This run uses the IHP SG13G2 PDK with a modified .lib file. The gates' delay, capacitance and power values were changed, so the results differ from those of the original IHP SG13G2. The other PDK files (.lef, .gds, wire RC) are unchanged.

[src/rtl/deck_shuffler.sv]
// Card deck builder and shuffler.
// Builds an ordered 52-card deck, optionally shuffles it in place with an
// LFSR-driven Fisher-Yates pass (rejection sampling on j), then deals cards
// one at a time through a valid/ready handshake.
module deck_shuffler (
  input  logic        clock_i,
  input  logic        reset_i,
  input  logic        start_i,
  input  logic        shuffle_en_i,
  input  logic [15:0] seed_i,
  output logic        busy_o,
  output logic        done_o,
  output logic        card_valid_o,
  input  logic        card_ready_i,
  output logic [7:0]  card_out_o,
  output logic [5:0]  cards_left_o
);

  localparam logic [1:0] S_IDLE    = 2'd0;
  localparam logic [1:0] S_INIT    = 2'd1;
  localparam logic [1:0] S_SHUFFLE = 2'd2;
  localparam logic [1:0] S_READY   = 2'd3;

  localparam logic [15:0] LFSR_DEFAULT = 16'hACE1;
  localparam logic [5:0]  LAST_IDX     = 6'd51;
  localparam logic [5:0]  DECK_SIZE    = 6'd52;

  logic [1:0]  state_q, state_d;
  logic [5:0]  idx_q, idx_d;     // INIT write pointer, then shuffle position i
  logic [1:0]  suit_q, suit_d;   // running idx/13 during INIT
  logic [3:0]  rank_q, rank_d;   // running idx%13+1 during INIT
  logic [15:0] lfsr_q, lfsr_d;
  logic        shuf_q, shuf_d;
  logic [5:0]  top_q, top_d;
  logic [5:0]  left_q, left_d;
  logic        done_q, done_d;

  logic [5:0]  deck [0:51];

  logic [5:0]  j_idx;
  logic        swap;
  logic        lfsr_fb;
  logic        valid;
  logic [5:0]  rd_idx;

  assign j_idx   = lfsr_q[5:0];
  assign swap    = (state_q == S_SHUFFLE) && (j_idx <= idx_q);
  assign lfsr_fb = lfsr_q[15] ^ lfsr_q[13] ^ lfsr_q[12] ^ lfsr_q[10];
  assign valid   = (state_q == S_READY) && (left_q != 6'd0);
  // top reaches 52 once the deck is empty; keep the read index in range.
  assign rd_idx  = (top_q < DECK_SIZE) ? top_q : 6'd0;

  assign busy_o       = (state_q == S_INIT) || (state_q == S_SHUFFLE);
  assign done_o       = done_q;
  assign card_valid_o = valid;
  assign card_out_o   = valid ? {2'b00, deck[rd_idx]} : 8'h00;
  assign cards_left_o = left_q;

  // Next-state logic for the controller, LFSR and deal pointers.
  always_comb begin
    state_d = state_q;
    idx_d   = idx_q;
    suit_d  = suit_q;
    rank_d  = rank_q;
    lfsr_d  = lfsr_q;
    shuf_d  = shuf_q;
    top_d   = top_q;
    left_d  = left_q;
    done_d  = 1'b0;
    case (state_q)
      S_IDLE, S_READY: begin
        if (start_i) begin
          // A restart always wins over a pending pop.
          state_d = S_INIT;
          shuf_d  = shuffle_en_i;
          lfsr_d  = (seed_i == 16'd0) ? LFSR_DEFAULT : seed_i;
          idx_d   = 6'd0;
          suit_d  = 2'd0;
          rank_d  = 4'd1;
          top_d   = 6'd0;
          left_d  = 6'd0;
        end else if (valid && card_ready_i) begin
          top_d  = top_q + 6'd1;
          left_d = left_q - 6'd1;
        end
      end
      S_INIT: begin
        idx_d = idx_q + 6'd1;
        if (rank_q == 4'd13) begin
          rank_d = 4'd1;
          suit_d = suit_q + 2'd1;
        end else begin
          rank_d = rank_q + 4'd1;
        end
        if (idx_q == LAST_IDX) begin
          if (shuf_q) begin
            state_d = S_SHUFFLE;
            idx_d   = LAST_IDX;
          end else begin
            state_d = S_READY;
            top_d   = 6'd0;
            left_d  = DECK_SIZE;
            done_d  = 1'b1;
          end
        end
      end
      default: begin // S_SHUFFLE
        lfsr_d = {lfsr_q[14:0], lfsr_fb};
        if (swap) begin
          idx_d = idx_q - 6'd1;
          if (idx_q == 6'd1) begin
            state_d = S_READY;
            top_d   = 6'd0;
            left_d  = DECK_SIZE;
            done_d  = 1'b1;
          end
        end
      end
    endcase
  end

  // Control and pointer registers with synchronous reset.
  always_ff @(posedge clock_i) begin
    if (reset_i) begin
      state_q <= S_IDLE;
      idx_q   <= 6'd0;
      suit_q  <= 2'd0;
      rank_q  <= 4'd1;
      lfsr_q  <= LFSR_DEFAULT;
      shuf_q  <= 1'b0;
      top_q   <= 6'd0;
      left_q  <= 6'd0;
      done_q  <= 1'b0;
    end else begin
      state_q <= state_d;
      idx_q   <= idx_d;
      suit_q  <= suit_d;
      rank_q  <= rank_d;
      lfsr_q  <= lfsr_d;
      shuf_q  <= shuf_d;
      top_q   <= top_d;
      left_q  <= left_d;
      done_q  <= done_d;
    end
  end

  // Deck storage: sequential fill during INIT, in-place swaps during SHUFFLE.
  always_ff @(posedge clock_i) begin
    if (!reset_i) begin
      if (state_q == S_INIT) begin
        deck[idx_q] <= {suit_q, rank_q};
      end else if (swap) begin
        deck[idx_q] <= deck[j_idx];
        deck[j_idx] <= deck[idx_q];
      end
    end
  end

endmodule
[config.mk]
export PLATFORM = ihp-sg13g2
export DESIGN_NAME = deck_shuffler
export DESIGN_NICKNAME = d
export VERILOG_FILES = /design/src/rtl/deck_shuffler.sv
export SDC_FILE = /design/constraint.sdc
export NUM_CORES = 1
export LEC_CHECK = 0
export ABC_AREA = 0
export BUFFER_PORTS_ARGS = -buffer_cell sg13g2_buf_2
export CORE_MARGIN = 17
export CORE_UTILIZATION = 55
export CTS_BUF_LIST = sg13g2_buf_8 sg13g2_buf_16
export DETAILED_ROUTE_END_ITERATION = 6
export GPL_ROUTABILITY_DRIVEN = 0
export LIB_FILES = /design/modified/sg13g2_stdcell_typ_1p20V_25C.lib
export PLACE_DENSITY = 0.72
export SETUP_SLACK_MARGIN = 0.02
export SLEW_MARGIN = 20
export SYNTH_ARGS = -nofsm -noshare
export SYNTH_HDL_FRONTEND = slang
export SYNTH_SLANG_ARGS = --single-unit
export TNS_END_PERCENT = 50
[constraint.sdc]
create_clock -name clock_i -period 1.4 [get_ports clock_i]
set_clock_uncertainty 0.05 [all_clocks]
set_input_delay 0 -clock clock_i [delete_from_list [all_inputs] [get_ports clock_i]]
set_output_delay 0 -clock clock_i [all_outputs]
set_load 0.005 [all_outputs]
[ihp-sg13g2_excerpts/config.mk]
# From ihp-sg13g2/config.mk (excerpt)
# A value set with ?= is a default, which the design's own settings replace.
export DONT_USE_CELLS += \
sg13g2_lgcp_1 \
sg13g2_sighold \
sg13g2_slgcp_1 \
sg13g2_dfrbp_2
export IO_PLACER_V ?= Metal2
export IO_PLACER_H ?= Metal3
export CORE_MARGIN ?= 17.5
export PLACE_DENSITY ?= 0.65
export MIN_ROUTING_LAYER    ?= Metal2
export MAX_ROUTING_LAYER    ?= Metal5
[ihp-sg13g2_excerpts/tech.lef]
# From ihp-sg13g2/lef/sg13g2_tech.lef (excerpt)
LAYER Metal2
  TYPE ROUTING ;
  DIRECTION VERTICAL ;
  PITCH 0.48 ;
  WIDTH 0.20 ;
END Metal2
LAYER Metal3
  TYPE ROUTING ;
  DIRECTION HORIZONTAL ;
  PITCH 0.42 ;
  WIDTH 0.20 ;
END Metal3
LAYER Metal4
  TYPE ROUTING ;
  DIRECTION VERTICAL ;
  PITCH 0.48 ;
  WIDTH 0.20 ;
END Metal4
LAYER Metal5
  TYPE ROUTING ;
  DIRECTION HORIZONTAL ;
  PITCH 0.42 ;
  WIDTH 0.20 ;
END Metal5
# From ihp-sg13g2/lef/sg13g2_stdcell.lef (excerpt)
SITE CoreSite
  CLASS CORE ;
  SIZE 0.48 BY 3.78 ;
END CoreSite
[ihp-sg13g2_excerpts/setRC.tcl]
# From ihp-sg13g2/setRC.tcl (excerpt)
# kohm/um and pF/um, for estimates until the routed wires are extracted.
set_layer_rc -layer Metal2 -resistance 2.53519E-03 -capacitance 1.69121E-04
set_layer_rc -layer Metal3 -resistance 1.54329E-03 -capacitance 1.82832E-04
set_layer_rc -layer Metal4 -resistance 6.31424E-04 -capacitance 1.66454E-04
set_layer_rc -layer Metal5 -resistance 6.84051E-04 -capacitance 8.57431E-05
set_wire_rc -signal -resistance 2.07259E-03 -capacitance 1.73072E-04
set_wire_rc -clock -resistance 2.48603E-03 -capacitance 1.44812E-04
[ihp-sg13g2_excerpts/modified/cells.lib]
/* Modified .lib (not the original IHP SG13G2 values) */
/* An excerpt, not the whole library; the values are the modified ones that the flow read. Cells:
   for some kinds of gate, the type with the most total area after synthesis (run 1). It also covers
   part of the worst setup path after layout (run 1). Delay tables are given for some arcs of that
   path, cut to the rows and columns near its slews and loads. Further tables are examples, with
   their first few index points only. Other cells, attributes and tables are omitted. */
/* /design/modified/sg13g2_stdcell_typ_1p20V_25C.lib (modified) */
library (sg13g2_stdcell_typ_1p20V_25C) {
  delay_model : table_lookup;
  capacitive_load_unit (1,pf);
  leakage_power_unit : "1pW";
  time_unit : "1ns";
  voltage_unit : "1V";
  nom_voltage : 1.2;
  power_lut_template (POWER_7x7ds1) {
    variable_1 : input_transition_time;
    variable_2 : total_output_net_capacitance;
  }
  lu_table_template (TIMING_DELAY_7x7ds1) {
    variable_1 : input_net_transition;
    variable_2 : total_output_net_capacitance;
  }
  power_lut_template (passive_POWER_7x1ds1) {
    variable_1 : input_transition_time;
  }
  cell (sg13g2_a21oi_1) {
    area : 9.072;
    cell_leakage_power : 85.8578;
    pin (Y) {
      direction : "output";
      function : "!((A1*A2)+B1)";
      max_capacitance : 0.3;
      timing () {
        related_pin : "A2";
        timing_sense : negative_unate;
        timing_type : combinational;
        cell_rise (TIMING_DELAY_7x7ds1) {
          index_1 ("0.0186, 0.0966");
          index_2 ("0.001, 0.0234");
          values ( \
            "0.0538466, 0.182722", \
            "0.081462, 0.215244" \
          );
        }
      }
    }
    pin (A1) {
      direction : "input";
      capacitance : 0.00232072;
    }
    pin (A2) {
      direction : "input";
      capacitance : 0.00234811;
    }
    pin (B1) {
      direction : "input";
      capacitance : 0.00221628;
    }
  }
  cell (sg13g2_and2_1) {
    area : 9.072;
    cell_leakage_power : 92.1987;
    pin (X) {
      direction : "output";
      function : "(A*B)";
      max_capacitance : 0.3;
      timing () {
        related_pin : "A";
        timing_sense : positive_unate;
        timing_type : combinational;
        cell_rise (TIMING_DELAY_7x7ds1) {
          index_1 ("0.0186, 0.0966");
          index_2 ("0.001, 0.0234, 0.039");
          values ( \
            "0.051712, 0.105364, 0.139452", \
            "0.07682, 0.131231, 0.16526" \
          );
        }
      }
    }
    pin (A) {
      direction : "input";
      capacitance : 0.0021866;
    }
    pin (B) {
      direction : "input";
      capacitance : 0.00218106;
    }
  }
  cell (sg13g2_buf_1) {
    area : 7.2576;
    cell_leakage_power : 59.5712;
    pin (X) {
      direction : "output";
      function : "A";
      max_capacitance : 0.3;
    }
    pin (A) {
      direction : "input";
      capacitance : 0.00194652;
    }
  }
  cell (sg13g2_buf_2) {
    area : 9.072;
    pin (X) {
      direction : "output";
      function : "A";
      max_capacitance : 0.6;
      timing () {
        related_pin : "A";
        timing_sense : positive_unate;
        timing_type : combinational;
        cell_rise (TIMING_DELAY_7x7ds1) {
          index_1 ("0.0186, 0.0966, 0.174, 0.3294");
          index_2 ("0.001, 0.0468");
          values ( \
            "0.0437333, 0.0984376", \
            "0.0729366, 0.128484", \
            "0.0918317, 0.148535", \
            "0.119178, 0.179179" \
          );
        }
      }
    }
    pin (A) {
      direction : "input";
      capacitance : 0.00225256;
    }
  }
  cell (sg13g2_dfrbpq_1) {
    area : 48.9888;
    cell_leakage_power : 321.625;
    pin (Q) {
      direction : "output";
      function : "IQ";
      max_capacitance : 0.3;
    }
    pin (CLK) {
      direction : "input";
      capacitance : 0.00315744;
      internal_power () {
        rise_power (passive_POWER_7x1ds1) {
          index_1 ("0.0186, 0.0966, 0.174");
          values ( \
            "0.00806416, 0.00778216, 0.00780144" \
          );
        }
      }
    }
    pin (D) {
      direction : "input";
      capacitance : 0.00161837;
    }
    pin (RESET_B) {
      direction : "input";
      capacitance : 0.00579879;
    }
    ff (IQ,IQN) {
      clear : "RESET_B'";
      clocked_on : "CLK";
      next_state : "D";
    }
  }
  cell (sg13g2_dfrbpq_2) {
    area : 50.8032;
    pin (Q) {
      direction : "output";
      function : "IQ";
      max_capacitance : 0.6;
      timing () {
        related_pin : "CLK";
        timing_sense : non_unate;
        timing_type : rising_edge;
        cell_rise (TIMING_DELAY_7x7ds1) {
          index_1 ("0.0186, 0.0966");
          index_2 ("0.001, 0.0468");
          values ( \
            "0.0971378, 0.138762", \
            "0.118916, 0.160535" \
          );
        }
      }
    }
    pin (CLK) {
      direction : "input";
      capacitance : 0.00316813;
    }
    pin (D) {
      direction : "input";
      capacitance : 0.00162254;
    }
    pin (RESET_B) {
      direction : "input";
      capacitance : 0.00584902;
    }
    ff (IQ,IQN) {
      clear : "RESET_B'";
      clocked_on : "CLK";
      next_state : "D";
    }
  }
  cell (sg13g2_inv_1) {
    area : 5.4432;
    cell_leakage_power : 47.2524;
    pin (Y) {
      direction : "output";
      function : "!(A)";
      max_capacitance : 0.3;
      timing () {
        related_pin : "A";
        timing_sense : negative_unate;
        timing_type : combinational;
        cell_rise (TIMING_DELAY_7x7ds1) {
          index_1 ("0.0186, 0.0966");
          index_2 ("0.001, 0.0234");
          values ( \
            "0.0166574, 0.0687665", \
            "0.0322651, 0.103177" \
          );
        }
      }
    }
    pin (A) {
      direction : "input";
      capacitance : 0.00217926;
    }
  }
  cell (sg13g2_mux4_1) {
    area : 38.1024;
    cell_leakage_power : 232.488;
    pin (X) {
      direction : "output";
      function : "(A0*(!S0*!S1))+(A1*(S0*!S1))+(A2*(!S0*S1))+(A3*(S0*S1))";
      max_capacitance : 0.3;
      timing () {
        related_pin : "A2";
        timing_sense : positive_unate;
        timing_type : combinational;
        cell_rise (TIMING_DELAY_7x7ds1) {
          index_1 ("0.174, 0.3294");
          index_2 ("0.001, 0.0234");
          values ( \
            "0.169886, 0.237714", \
            "0.207317, 0.277671" \
          );
        }
      }
      internal_power () {
        related_pin : "S1";
        rise_power (POWER_7x7ds1) {
          index_1 ("0.0186, 0.0966, 0.174");
          index_2 ("0.001, 0.0234");
          values ( \
            "0.00624663, 0.00649796", \
            "0.00649309, 0.00679751", \
            "0.00672153, 0.00695177" \
          );
        }
      }
    }
    pin (A0) {
      direction : "input";
      capacitance : 0.00311629;
    }
    pin (A1) {
      direction : "input";
      capacitance : 0.00309091;
    }
    pin (A2) {
      direction : "input";
      capacitance : 0.00311478;
    }
    pin (A3) {
      direction : "input";
      capacitance : 0.00318395;
    }
    pin (S0) {
      direction : "input";
      capacitance : 0.00923863;
    }
    pin (S1) {
      direction : "input";
      capacitance : 0.00562022;
    }
  }
  cell (sg13g2_nand2_1) {
    area : 7.2576;
    cell_leakage_power : 60.9342;
    pin (Y) {
      direction : "output";
      function : "!(A*B)";
      max_capacitance : 0.3;
    }
    pin (A) {
      direction : "input";
      capacitance : 0.00239532;
    }
    pin (B) {
      direction : "input";
      capacitance : 0.00247184;
    }
  }
  cell (sg13g2_nand2_2) {
    area : 10.8864;
    pin (Y) {
      direction : "output";
      function : "!(A*B)";
      max_capacitance : 0.6;
      timing () {
        related_pin : "A";
        timing_sense : negative_unate;
        timing_type : combinational;
        cell_fall (TIMING_DELAY_7x7ds1) {
          index_1 ("0.0186, 0.0966");
          index_2 ("0.001, 0.0468");
          values ( \
            "0.026371, 0.122063", \
            "0.046231, 0.161391" \
          );
        }
      }
    }
    pin (A) {
      direction : "input";
      capacitance : 0.00464104;
    }
    pin (B) {
      direction : "input";
      capacitance : 0.0047419;
    }
  }
  cell (sg13g2_nor2_1) {
    area : 7.2576;
    cell_leakage_power : 48.0956;
    pin (Y) {
      direction : "output";
      function : "!(A+B)";
      max_capacitance : 0.3;
      timing () {
        related_pin : "A";
        timing_sense : negative_unate;
        timing_type : combinational;
        cell_rise (TIMING_DELAY_7x7ds1) {
          index_1 ("0.0186, 0.0966");
          index_2 ("0.001, 0.0234");
          values ( \
            "0.0281051, 0.115854", \
            "0.0439591, 0.136707" \
          );
        }
      }
    }
    pin (A) {
      direction : "input";
      capacitance : 0.00331434;
    }
    pin (B) {
      direction : "input";
      capacitance : 0.00318178;
    }
  }
  cell (sg13g2_o21ai_1) {
    area : 9.072;
    cell_leakage_power : 73.4512;
    pin (Y) {
      direction : "output";
      function : "!((A1+A2)*B1)";
      max_capacitance : 0.3;
      timing () {
        related_pin : "A2";
        timing_sense : negative_unate;
        timing_type : combinational;
        cell_fall (TIMING_DELAY_7x7ds1) {
          index_1 ("0.0186, 0.0966");
          index_2 ("0.001, 0.0234");
          values ( \
            "0.0369631, 0.125653", \
            "0.0588117, 0.158617" \
          );
        }
      }
      internal_power () {
        related_pin : "B1";
        rise_power (POWER_7x7ds1) {
          index_1 ("0.0186, 0.0966");
          index_2 ("0.001, 0.0234");
          values ( \
            "0.00162257, 0.00211461", \
            "0.00147563, 0.00188848" \
          );
        }
      }
    }
    pin (A1) {
      direction : "input";
      capacitance : 0.00262981;
    }
    pin (A2) {
      direction : "input";
      capacitance : 0.00260567;
    }
    pin (B1) {
      direction : "input";
      capacitance : 0.00250351;
    }
  }
  cell (sg13g2_or2_1) {
    area : 9.072;
    cell_leakage_power : 93.0649;
    pin (X) {
      direction : "output";
      function : "(A+B)";
      max_capacitance : 0.3;
      timing () {
        related_pin : "A";
        timing_sense : positive_unate;
        timing_type : combinational;
        cell_rise (TIMING_DELAY_7x7ds1) {
          index_1 ("0.0186, 0.0966");
          index_2 ("0.001, 0.0234, 0.039");
          values ( \
            "0.0315654, 0.068511, 0.0928334", \
            "0.052377, 0.0896157, 0.113968" \
          );
        }
      }
    }
    pin (A) {
      direction : "input";
      capacitance : 0.00232062;
    }
    pin (B) {
      direction : "input";
      capacitance : 0.00215929;
    }
  }
  cell (sg13g2_tiehi) {
    area : 7.2576;
    cell_leakage_power : 32.517;
    pin (L_HI) {
      direction : "output";
      function : "1";
    }
  }
  cell (sg13g2_xnor2_1) {
    area : 14.5152;
    cell_leakage_power : 99.3312;
    pin (Y) {
      direction : "output";
      function : "!(A^B)";
      max_capacitance : 0.3;
      timing () {
        related_pin : "A";
        timing_sense : non_unate;
        timing_type : combinational;
        cell_rise (TIMING_DELAY_7x7ds1) {
          index_1 ("0.0186, 0.0966, 0.174");
          index_2 ("0.001, 0.0234, 0.039");
          values ( \
            "0.0320937, 0.109985, 0.163045", \
            "0.0483433, 0.128964, 0.182239", \
            "0.0584378, 0.145357, 0.199091" \
          );
        }
      }
    }
    pin (A) {
      direction : "input";
      capacitance : 0.00522826;
    }
    pin (B) {
      direction : "input";
      capacitance : 0.00473213;
    }
  }
}
(results with the modified .lib)
Yosys cells after proc, flatten, opt, wreduce, memory -nomap -nowiden
Memory sizes are Yosys's and may differ from the RTL's. A register that Yosys moved wholly into a read port is not among the register bits.
Index checks and enable logic that the tools add are counted.
{"block": "classes", "addsub": 6, "magnitude_cmp": 2, "eq_ne": 11, "muxes": 53, "bitwise_logic": 5, "reduce_logical": 18}
{"cell": "6-bit 2-to-1 mux", "n": 23}
{"cell": "6-bit case mux with 2 select lines", "n": 3}
{"cell": "16-bit 2-to-1 mux", "n": 2}
{"cell": "16-bit case mux with 2 select lines", "n": 1}
{"cell": "16-bit logical NOT", "n": 1}
{"cell": "6-bit by 1-bit adder with 6-bit output, second input constant", "n": 2}
{"cell": "1-bit 2-to-1 mux", "n": 12}
{"cell": "2-bit 2-to-1 mux", "n": 6}
{"cell": "6-bit by 1-bit subtractor with 6-bit output, second input constant", "n": 2}
{"cell": "4-bit 2-to-1 mux", "n": 2}
{"cell": "2-bit case mux with 2 select lines", "n": 2}
{"cell": "4-bit case mux with 2 select lines", "n": 1}
{"cell": "2-bit AND reduction", "n": 4}
{"cell": "6-bit by 1-bit equality test with 1-bit output, second input constant", "n": 1}
{"cell": "6-bit equality test, second input constant", "n": 1}
{"cell": "6-bit <= comparator", "n": 1}
{"cell": "6-bit < comparator, second input constant", "n": 1}
{"cell": "3-bit nonzero test", "n": 2}
{"cell": "6-bit nonzero test", "n": 1}
{"cell": "5-bit AND reduction", "n": 1}
{"cell": "4-bit by 1-bit adder with 4-bit output, second input constant", "n": 1}
{"cell": "2-bit equality test, second input constant", "n": 2}
{"cell": "4-bit equality test, second input constant", "n": 1}
{"cell": "2-bit by 1-bit inequality test with 1-bit output, second input constant", "n": 2}
{"cell": "other kinds (15)", "n": 20}
{"block": "totals", "ff_bits": 44, "ramBits": 312, "out_inout_bits": 17, "wordCells": 105, "mem_count": 1}
{"memory": "deck", "words": 52, "word_bits": 6, "read_ports": 3, "rd_ports_with_merged_regs": 2, "write_ports": 2, "line_no": "38", "text": "logic [5:0] deck [0:51];"}

Logic depth before layout (Yosys ltp)
Gate-level depths: netlist (run 1).
{"block": "depth", "ltp_word": 7, "ltp_mapped": 14, "depth_no_buf": 8}

Worst setup path after synthesis (run 1)
Ideal clock, no wire load.
{"block": "synth_timing", "kind": "reg2reg", "from": "register (tool-made name)", "to": "memory deck[49][5]", "arrival_ns": 1.143, "required_ns": 1.281, "setup_slack_ns": 0.138, "path_stages_with_launch": 12, "n_path_buf": 5, "synth_period_minus_slack_ns": 1.262, "cell_sequence": "dfrbpq_1 buf_8 buf_8 buf_4 mux4_1 mux2_1 a221oi_1 or4_1 buf_4 buf_8 nand3_1 a21o_1"}
{"item": "end, declared", "line_no": "38"}

Worst setup path after layout (run 1)
{"block": "layout_timing", "from": "register top_q[5]", "to": "output port card_out_o[0]"}
{"block": "layout_between", "elab_chain_cells": 4}
{"item": "start, declared", "line_no": "34", "text": "logic [5:0] top_q, top_d;"}
{"item": "start signal, assigned", "line_no": "141", "text": "top_q <= top_d;"}
{"item": "6-bit < comparator", "line_no": "51", "text": "assign rd_idx = (top_q < DECK_SIZE) ? top_q : 6'd0;"}
{"item": "6-bit 2-to-1 mux *", "line_no": "51"}
{"item": "memory read 52 x 6 bit *"}
{"item": "6-bit 2-to-1 mux *", "line_no": "56", "text": "assign card_out_o = valid ? {2'b00, deck[rd_idx]} : 8'h00;"}
{"item": "end, declared", "line_no": "15", "text": "output logic [7:0] card_out_o,"}
Mark *: on every way between the ends. The rest lies on a longest branch, timed or not.

Use of the excerpt's cells after synthesis (run 1)
{"cell_type": "dfrbpq_1", "n": 368, "total_area_um2": 18027.9}
{"cell_type": "mux4_1", "n": 177, "total_area_um2": 6744.1}
{"cell_type": "o21ai_1", "n": 440, "total_area_um2": 3991.7}
{"cell_type": "buf_1", "n": 487, "total_area_um2": 3534.5}
{"cell_type": "nand2_1", "n": 336, "total_area_um2": 2438.6}
{"cell_type": "a21oi_1", "n": 223, "total_area_um2": 2023.1}
{"cell_type": "nor2_1", "n": 222, "total_area_um2": 1611.2}
{"cell_type": "buf_2", "n": 134, "total_area_um2": 1215.6}
{"cell_type": "and2_1", "n": 63, "total_area_um2": 571.5}
{"cell_type": "inv_1", "n": 83, "total_area_um2": 451.8}
{"cell_type": "or2_1", "n": 24, "total_area_um2": 217.7}
{"cell_type": "xnor2_1", "n": 4, "total_area_um2": 58.1}
{"cell_type": "nand2_2", "n": 1, "total_area_um2": 10.9}
{"cell_type": "tiehi", "n": 1, "total_area_um2": 7.3}
{"cell_type": "other types (28)", "n": 1151, "total_area_um2": 15271.0}
{"cell_type": "all cells", "n": 3714, "total_area_um2": 56174.8}

Cell delays on the worst setup path of the routed design (run 1)
Extracted parasitics: loads include the wires, and delays are computed at the effective capacitance, not at the whole load.
{"block": "layout_launch", "kind": "reg2out", "launch_clock_arrival_ns": 0.2119}
{"cell_type": "dfrbpq_2", "arc": "CLK->Q", "edges": "rise->rise", "input_wire_delay_ns": 0.0000, "input_transition_ns": 0.0192, "load_cap_pF": 0.0337, "cell_delay_ns": 0.1264, "out_arrival_ns": 0.3383}
{"cell_type": "nand2_2", "arc": "B->Y", "edges": "rise->fall", "input_wire_delay_ns": 0.0014, "input_transition_ns": 0.0458, "load_cap_pF": 0.0177, "cell_delay_ns": 0.0758, "out_arrival_ns": 0.4155}
{"cell_type": "buf_8", "arc": "A->X", "edges": "fall->fall", "input_wire_delay_ns": 0.0001, "input_transition_ns": 0.0627, "load_cap_pF": 0.0324, "cell_delay_ns": 0.0741, "out_arrival_ns": 0.4897}
{"cell_type": "buf_2", "arc": "A->X", "edges": "fall->fall", "input_wire_delay_ns": 0.0007, "input_transition_ns": 0.0221, "load_cap_pF": 0.0275, "cell_delay_ns": 0.0763, "out_arrival_ns": 0.5667}
{"cell_type": "buf_2", "arc": "A->X", "edges": "fall->fall", "input_wire_delay_ns": 0.0001, "input_transition_ns": 0.0420, "load_cap_pF": 0.0242, "cell_delay_ns": 0.0804, "out_arrival_ns": 0.6472}
{"cell_type": "buf_2", "arc": "A->X", "edges": "fall->fall", "input_wire_delay_ns": 0.0004, "input_transition_ns": 0.0384, "load_cap_pF": 0.0294, "cell_delay_ns": 0.0845, "out_arrival_ns": 0.7321}
{"cell_type": "a21oi_1", "arc": "A2->Y", "edges": "fall->rise", "input_wire_delay_ns": 0.0003, "input_transition_ns": 0.0445, "load_cap_pF": 0.0071, "cell_delay_ns": 0.0988, "out_arrival_ns": 0.8312}
{"cell_type": "o21ai_1", "arc": "A2->Y", "edges": "rise->fall", "input_wire_delay_ns": 0.0001, "input_transition_ns": 0.0826, "load_cap_pF": 0.0098, "cell_delay_ns": 0.0935, "out_arrival_ns": 0.9247}
{"cell_type": "a22oi_1", "arc": "B2->Y", "edges": "fall->rise", "input_wire_delay_ns": 0.0002, "input_transition_ns": 0.0711, "load_cap_pF": 0.0189, "cell_delay_ns": 0.1740, "out_arrival_ns": 1.0989}
{"cell_type": "mux4_1", "arc": "A2->X", "edges": "rise->rise", "input_wire_delay_ns": 0.0005, "input_transition_ns": 0.1854, "load_cap_pF": 0.0118, "cell_delay_ns": 0.2054, "out_arrival_ns": 1.3048}
{"cell_type": "nand2_2", "arc": "A->Y", "edges": "rise->fall", "input_wire_delay_ns": 0.0002, "input_transition_ns": 0.0571, "load_cap_pF": 0.0183, "cell_delay_ns": 0.0757, "out_arrival_ns": 1.3806}
{"cell_type": "o21ai_1", "arc": "B1->Y", "edges": "fall->rise", "input_wire_delay_ns": 0.0005, "input_transition_ns": 0.0660, "load_cap_pF": 0.0088, "cell_delay_ns": 0.0677, "out_arrival_ns": 1.4488}
{"cell_type": "buf_2", "arc": "A->X", "edges": "rise->rise", "input_wire_delay_ns": 0.0001, "input_transition_ns": 0.1175, "load_cap_pF": 0.0339, "cell_delay_ns": 0.1175, "out_arrival_ns": 1.5665}
{"cell_type": "buf_2", "arc": "A->X", "edges": "rise->rise", "input_wire_delay_ns": 0.0015, "input_transition_ns": 0.0624, "load_cap_pF": 0.0101, "cell_delay_ns": 0.0710, "out_arrival_ns": 1.6390}
{"block": "layout_path_end", "arrival_ns": 1.6391, "required_ns": 1.3500, "setup_slack_ns": -0.2891}

(results with the modified .lib)
==> results_dict.tcl, run 1 <==
set metrics [dict create \
    result_of_the_run "complete, but fails checks" \
    violations "negative setup slack" \
    maxSlewHeadroom_pct 85.5 \
    ir_drop_v 0.00854 \
    grt_pass1_wl_mm 264 \
    critical_path.cell_chain "nand2_2 -> buf_8 -> buf_2 -> buf_2 -> buf_2 -> a21oi_1 -> o21ai_1 -> a22oi_1 -> mux4_1 -> nand2_2 -> o21ai_1 -> buf_2 -> buf_2" \
    fin_nets 4667 \
    fp.dieH_um 354 \
    maxCapViolCount 0 \
    clkTransAtPathRegs_ns 0.02 \
    fmax_mhz 592 \
    synthesis.area_per_instance_sq_um 15.1 \
    cts_max_path_buffers 3 \
    path_delay_family "buffers and inverters" \
    totalNegativeSetupSlack_ns -45.20 \
    dieArea_sq_mm 0.125 \
    routed_wirelength_mm 203 \
    synth_area_sq_mm 0.0562 \
    grt_setup_unrepaired "yes" \
    sequential_to_total_area_share_from_yosys_stat_pct 32.1 \
    global_route.overflow_total 0 \
    start_kind "flip-flop" \
    power_switching_share_pct 25.1 \
    portBuffers 35 \
    holdCritPathClass "input port to flip-flop" \
    dpl.hpwl_mm 148 \
    number_of_tapcells 0 \
    tightest_pin_transition_ns 0.364 \
    io_pins 38 \
    synth.distinct_cells 42 \
    period_needed_ns 1.69 \
    dp_cells 4350 \
    period_share_pct 121 \
    remaining_drc_errors 0 \
    grt_pass1_vias 31400 \
    core_sq_mm 0.101 \
    critical_path.endpoint_type "output pin" \
    cpMaxStageDelayCell "sg13g2_mux4_1" \
    clock_latency_ns 0.22 \
    power_frac_comb_pct 19.6 \
    synthMostInstantiatedCell "sg13g2_buf_1" \
    grt_max_degree 9 \
    n_antenna_cell 0 \
    final_layout_size_suffix_gt1_share_pct 21.5 \
    final_critical_path_setup_slack_ns -0.289 \
    antenna_found_initial 0 \
    crit_path_max_fanout 6 \
    cellLeakagePower_nw 1440 \
    path_class "flip-flop to output pin" \
    critPathRequiredTime_ns 1.35 \
    clkSinkCount 368 \
    hold_ws_ns 0.104 \
    setup_violations 343 \
    cts_buffers 55 \
    drtIter0Drc 5362 \
    floorplan.initialDensity_pct 55.4 \
    syn2layout_area_growth_pct 26.9 \
    power.net_switching_mw 6.03 \
    ys.flop_type "sg13g2_dfrbpq_1" \
    postRouteAntennaNets 0 \
    cp_slowest_stage_delay_ns 0.21 \
    clock_tree_from_tritoncts "built" \
    synth_cells 3714 \
    fp.dieW_um 354 \
    detailroute.via_count 36300 \
    power_frac_clock_pct 36.0 \
    htree_levels 3 \
    postSynthRegisterBits 368 \
    groute.usage.overall_pct 19.0 \
    synthTopCellsByCount "sg13g2_buf_1 (487), sg13g2_o21ai_1 (440), sg13g2_dfrbpq_1 (368), sg13g2_nand2_1 (336), sg13g2_a21oi_1 (223)" \
    root_buffer "sg13g2_buf_16" \
    yosysTopAreaCell "sg13g2_dfrbpq_1" \
    arrival_time_at_the_worst_endpoint_ns 1.64 \
    yosysWarnings 1 \
    power_density_of_the_placed_cells_mw_per_mm2 337 \
    power.sequential.fraction_pct 44.4 \
    detail_route.vias_per_cell 7.82 \
    final_cell_count_no_fill 4646 \
    drv_fanout 0 \
    final-hold-violation-count 0 \
    final_max_slew_viol_count 0 \
    number_of_iterations_in_the_first_detailed_routing_pass 5 \
    routed_length_per_instance_um 43.7 \
    synth.area.top_cells "sg13g2_dfrbpq_1 (32%), sg13g2_mux4_1 (12%), sg13g2_o21ai_1 (7.1%)" \
    synth_top_area_share_pct 32.1 \
    power_report.internal_total_mw 18.0 \
    crit_path_frequent_cell "sg13g2_buf_2" \
    worst-path-buf-inv 6 \
    fp-row-count 84 \
]
-- area by class of cell --
class | instances | area [sq um]
clock buffers | 57 | 2590
fillers | 4326 | 30100
repair buffers | 1255 | 16200
flip-flops and latches | 368 | 18100
multi-input cells | 2509 | 31300
tie cells | 370 | 2690
inverters | 87 | 486
-- state kept, by name (all words and copies together), names as in the netlist, named ones only --
signal and flops:
idx_q 6, shuf_q 1, done_o 1, top_q 6
state_q 2, cards_left_o 6, lfsr_q 16, rank_q 4
deck 312, suit_q 2
-- per-stage QoR --
step | setup WS (ns) | area (sq um) | power (mW) | util (%)
floorplan | 0.138 | 58900 | 12.7 | -
global route | -0.374 | 71300 | 24.5 | 70.3
CTS | -0.217 | 67600 | 23.2 | 66.7
global placement | -0.353 | 59700 | 13.8 | 58.9
detailed placement | -0.401 | 59700 | 13.9 | 58.9
finish | -0.289 | 71300 | 24.1 | 70.3
-- worst min-delay path, delay by kind of cell --
family | cells | cell delay (ns)
buf+inv | 1 | 0.06
simple gates | 2 | 0.23
compound gates | 1 | 0.05
-- what timing repair did --
action / 4_1_cts / 5_1_grt
resized for setup: 549 / 411
setup endpoints to repair: 318 / 356
setup buffers: 135 / 134
hold buffers: 20 / 0
pin swaps: 132 / 200
hold endpoints to repair: 29 / 0
-- worst paths after layout --
path	startpoint	slack, ns	endpoint	cells past startpoint
hold reg to reg	lfsr_q[14]	0.13	lfsr_q[14]	2
hold / removal	card_ready_i	0.10	cards_left_o[3]	4
setup reg to reg	lfsr_q[2]	-0.22	deck[42][2]	16
setup / recovery	top_q[5]	-0.29	card_out_o[0]	13
-- layout by cell type, fill, tap and decap left out, types with 68 or more instances in the layout --
| cell | synthesis | layout |
|---|---|---|
| sg13g2_a21o_1 | 75 | 73 |
| sg13g2_mux2_1 | 181 | 178 |
| sg13g2_buf_1 | 487 | 553 |
| sg13g2_mux4_1 | 177 | 177 |
| sg13g2_nand3_1 | 102 | 102 |
| sg13g2_a221oi_1 | 71 | 71 |
| sg13g2_nor2_1 | 222 | 180 |
| sg13g2_nand2_1 | 336 | 289 |
| sg13g2_nor3_1 | 120 | 85 |
| sg13g2_dfrbpq_1 | 368 | 354 |
| sg13g2_buf_8 | 58 | 169 |
| sg13g2_buf_16 | 4 | 135 |
| sg13g2_o21ai_1 | 440 | 440 |
| sg13g2_buf_2 | 134 | 358 |
| sg13g2_nor3_2 | 33 | 68 |
| sg13g2_buf_4 | 65 | 77 |
| sg13g2_a22oi_1 | 166 | 166 |
| sg13g2_inv_1 | 83 | 82 |
| sg13g2_a21oi_1 | 223 | 204 |
| sg13g2_tiehi | 1 | 368 |
| sg13g2_nand2b_1 | 90 | 79 |
-- layer usage --
layer / wire length, um / up-vias / track usage, %
Metal2: 73900 / 16400 / 40.9
Metal5: 5830 / - / 1.05
Metal1: - / 14900 / -
Metal3: 82500 / 4428 / 29.6
Metal4: 41000 / 542 / 6.05
-- cells by family (layout without fill, tap and decap cells) --
group	count (synthesis)	count (layout)	synth area share [%]
simple gates	1170	1170	18.7
compound gates	976	976	17.5
buf+inv	835	1399	13.8
flops	368	368	32.1
mux	358	358	17.9
xor+xnor	5	5	0.129
other cells	2	370	0.0258
-- power groups by stage --
stage / Combinational (mW) / Sequential, mW / Clock, mW
after floorplan: 2.15 / 10.6 / 0
after detailed placement: 3.14 / 10.7 / 0
after global routing: 4.81 / 10.7 / 8.96
after CTS: 3.96 / 10.7 / 8.61
after global placement: 3.10 / 10.7 / 0
final: 4.71 / 10.7 / 8.66
Note: power is estimated with default switching activity, not from simulation.
==> run 2, diff against run 1 <==
Settings changed: CELL_PAD_IN_SITES_DETAIL_PLACEMENT set to 0, CELL_PAD_IN_SITES_GLOBAL_PLACEMENT set to 1, CORE_UTILIZATION 55 to 52, PLACE_DENSITY 0.72 to 0.83.
(results with the modified .lib)
==> run 2 against run 1 <==
  * The flow still finishes with violations (negative setup slack)
  * Cell area down 1.6%
  * Clock power about the same
  * Critical path depth unchanged
  * Power about the same
  * Register-to-register slack about the same
  * Sequential power about the same
  * Flip-flop and latch count unchanged
  * Non-clock buffer count up 2
  * Routed wire length down 2.5%
  * Via count down 5.1%
  * Die area up 5.2%
  * Largest power group unchanged
==> results_dict.tcl, run 2 (synthesis results as in run 1) <==
set metrics [dict create \
    period_share_pct 116 \
    totalPowerFinal_mw 24.0 \
    cellLeakagePower_nw 1610 \
    fmax_mhz 613 \
    syn2layout_area_growth_pct 24.9 \
    final_layout_size_suffix_gt1_share_pct 19.6 \
    reg_with_most_ffs "deck" \
    root_buffer "sg13g2_buf_16" \
    pre_cts_ws_ns -0.403 \
    final_util_pct 65.8 \
    drv_fanout 0 \
    power_density_of_the_placed_cells_mw_per_mm2 342 \
    clkTransAtPathRegs_ns 0.02 \
    critical_path.endpoint_type "output pin" \
    groute.usage.overall_pct 18.4 \
    hold_ws_ns 0.113 \
    violations "negative setup slack" \
    number_of_iterations_in_the_first_detailed_routing_pass 5 \
    routed_wirelength_mm 198 \
    antenna_found_initial 0 \
    path_class "flip-flop to output pin" \
    critPathRequiredTime_ns 1.35 \
    fp.dieW_um 363 \
    final_cell_count_no_fill 4648 \
    detailroute.via_count 34500 \
    drtIter0Drc 4579 \
    holdCritPathClass "input port to flip-flop" \
    portBuffers 35 \
    arrival_time_at_the_worst_endpoint_ns 1.58 \
    grt_pass1_wl_mm 267 \
    postRouteAntennaNets 0 \
    clock_latency_ns 0.22 \
    tightest_pin_transition_ns 0.398 \
    largest_register_ff_count 312 \
    number_of_tapcells 0 \
    grt_pass1_vias 31600 \
    fp.dieH_um 363 \
    result_of_the_run "complete, but fails checks" \
    routed_length_per_instance_um 42.6 \
    power_report.internal_total_mw 18.0 \
    grt_setup_unrepaired "yes" \
    fp-row-count 86 \
    registers_with_the_highest_flip_flop_counts "deck (312), lfsr_q (16)" \
    n_antenna_cell 0 \
    most_common_library_cell_in_the_layout_ignoring_fill_and_taps "sg13g2_buf_1" \
    clkSinkCount 368 \
    power_frac_comb_pct 19.5 \
    grt_max_degree 9 \
    setup.worst_path.start "top_q[5]" \
    power_switching_share_pct 25.0 \
    maxSlewHeadroom_pct 84.1 \
    io_pins 38 \
    htree_levels 3 \
    dp_cells 4400 \
    fin_nets 4669 \
    crit_path_max_fanout 7 \
    ir_drop_v 0.00965 \
    power.net_switching_mw 6.01 \
    final_critical_path_setup_slack_ns -0.230 \
    power_frac_clock_pct 36.1 \
    dpl.hpwl_mm 155 \
    power.sequential.fraction_pct 44.3 \
    core_sq_mm 0.107 \
    origin_of_the_worst_min_delay_path "seed_i[0]" \
    cts_buffers 55 \
    global_route.overflow_total 0 \
    detail_route.vias_per_cell 7.41 \
    floorplan.initialDensity_pct 52.6 \
    setup_violations 296 \
    clock_tree_from_tritoncts "built" \
    start_kind "flip-flop" \
    final_max_slew_viol_count 0 \
    dieArea_sq_mm 0.132 \
    layout_common_cells "sg13g2_buf_1 (601), sg13g2_o21ai_1 (440), sg13g2_tiehi (368)" \
    cts_max_path_buffers 3 \
    period_needed_ns 1.63 \
    final-hold-violation-count 0 \
    maxCapViolCount 0 \
    remaining_drc_errors 0 \
]
## run 2: what timing repair did
item / 4_1_cts / 5_1_grt
hold buffers: 20 / 0
setup endpoints to repair: 320 / 348
pin swaps: 161 / 159
hold endpoints to repair: 35 / 0
resized for setup: 480 / 359
setup buffers: 97 / 89
## run 2: power by group through the flow
stage,Sequential (mW),Combinational (mW),Clock (mW)
floorplan,10.6,2.15,0
global placement,10.7,3.20,0
detailed placement,10.7,3.21,0
CTS,10.6,3.82,8.64
global route,10.7,4.82,9.01
finish,10.6,4.70,8.69
## run 2: metal layers
metal   vias up  routed length [um]  GRT usage, %
Metal1    14900                   -             -
Metal2    15900               75400          39.2
Metal3     3313               86500          30.1
Metal4      356               31300          4.48
Metal5        -                4920         0.945
## run 2: final timing paths
check | end | slack, ns | cells past startpoint
max | card_out_o[1] | -0.23 | 13
min | lfsr_q[0] | 0.11 | 5
max reg2reg | deck[39][0] | -0.21 | 14
min reg2reg | lfsr_q[14] | 0.13 | 2
## run 2: per-stage QoR
| stage | TNS [ns] | instance area, sq um |
|---|---|---|
| finish | -30.23 | 70200 |
| global route | -43.20 | 70200 |
| CTS | -13.30 | 67000 |
| detailed placement | -79.03 | 60100 |
| global placement | -72.82 | 60100 |
| floorplan | 0 | 58900 |
## run 2: layout make-up
cell class	count	area, sq um
tie	370	2690
timing repair buffer	1257	15400
inverter	87	484
multi-input combinational	2509	31000
sequential	368	18000
fill	5147	36500
clock buffer	57	2590
## run 2: worst max-delay path, cell delays in order, from the launching register on
cell	delay [ns]
sg13g2_dfrbpq_2	0.12
sg13g2_nand2_2	0.10
sg13g2_buf_2	0.08
sg13g2_buf_8	0.06
sg13g2_nand2_1	0.05
sg13g2_buf_4	0.10
sg13g2_buf_4	0.10
sg13g2_a21oi_1	0.04
sg13g2_a22oi_1	0.15
sg13g2_a21o_1	0.14
sg13g2_o21ai_1	0.09
sg13g2_o21ai_1	0.13
sg13g2_buf_2	0.12
sg13g2_buf_2	0.07
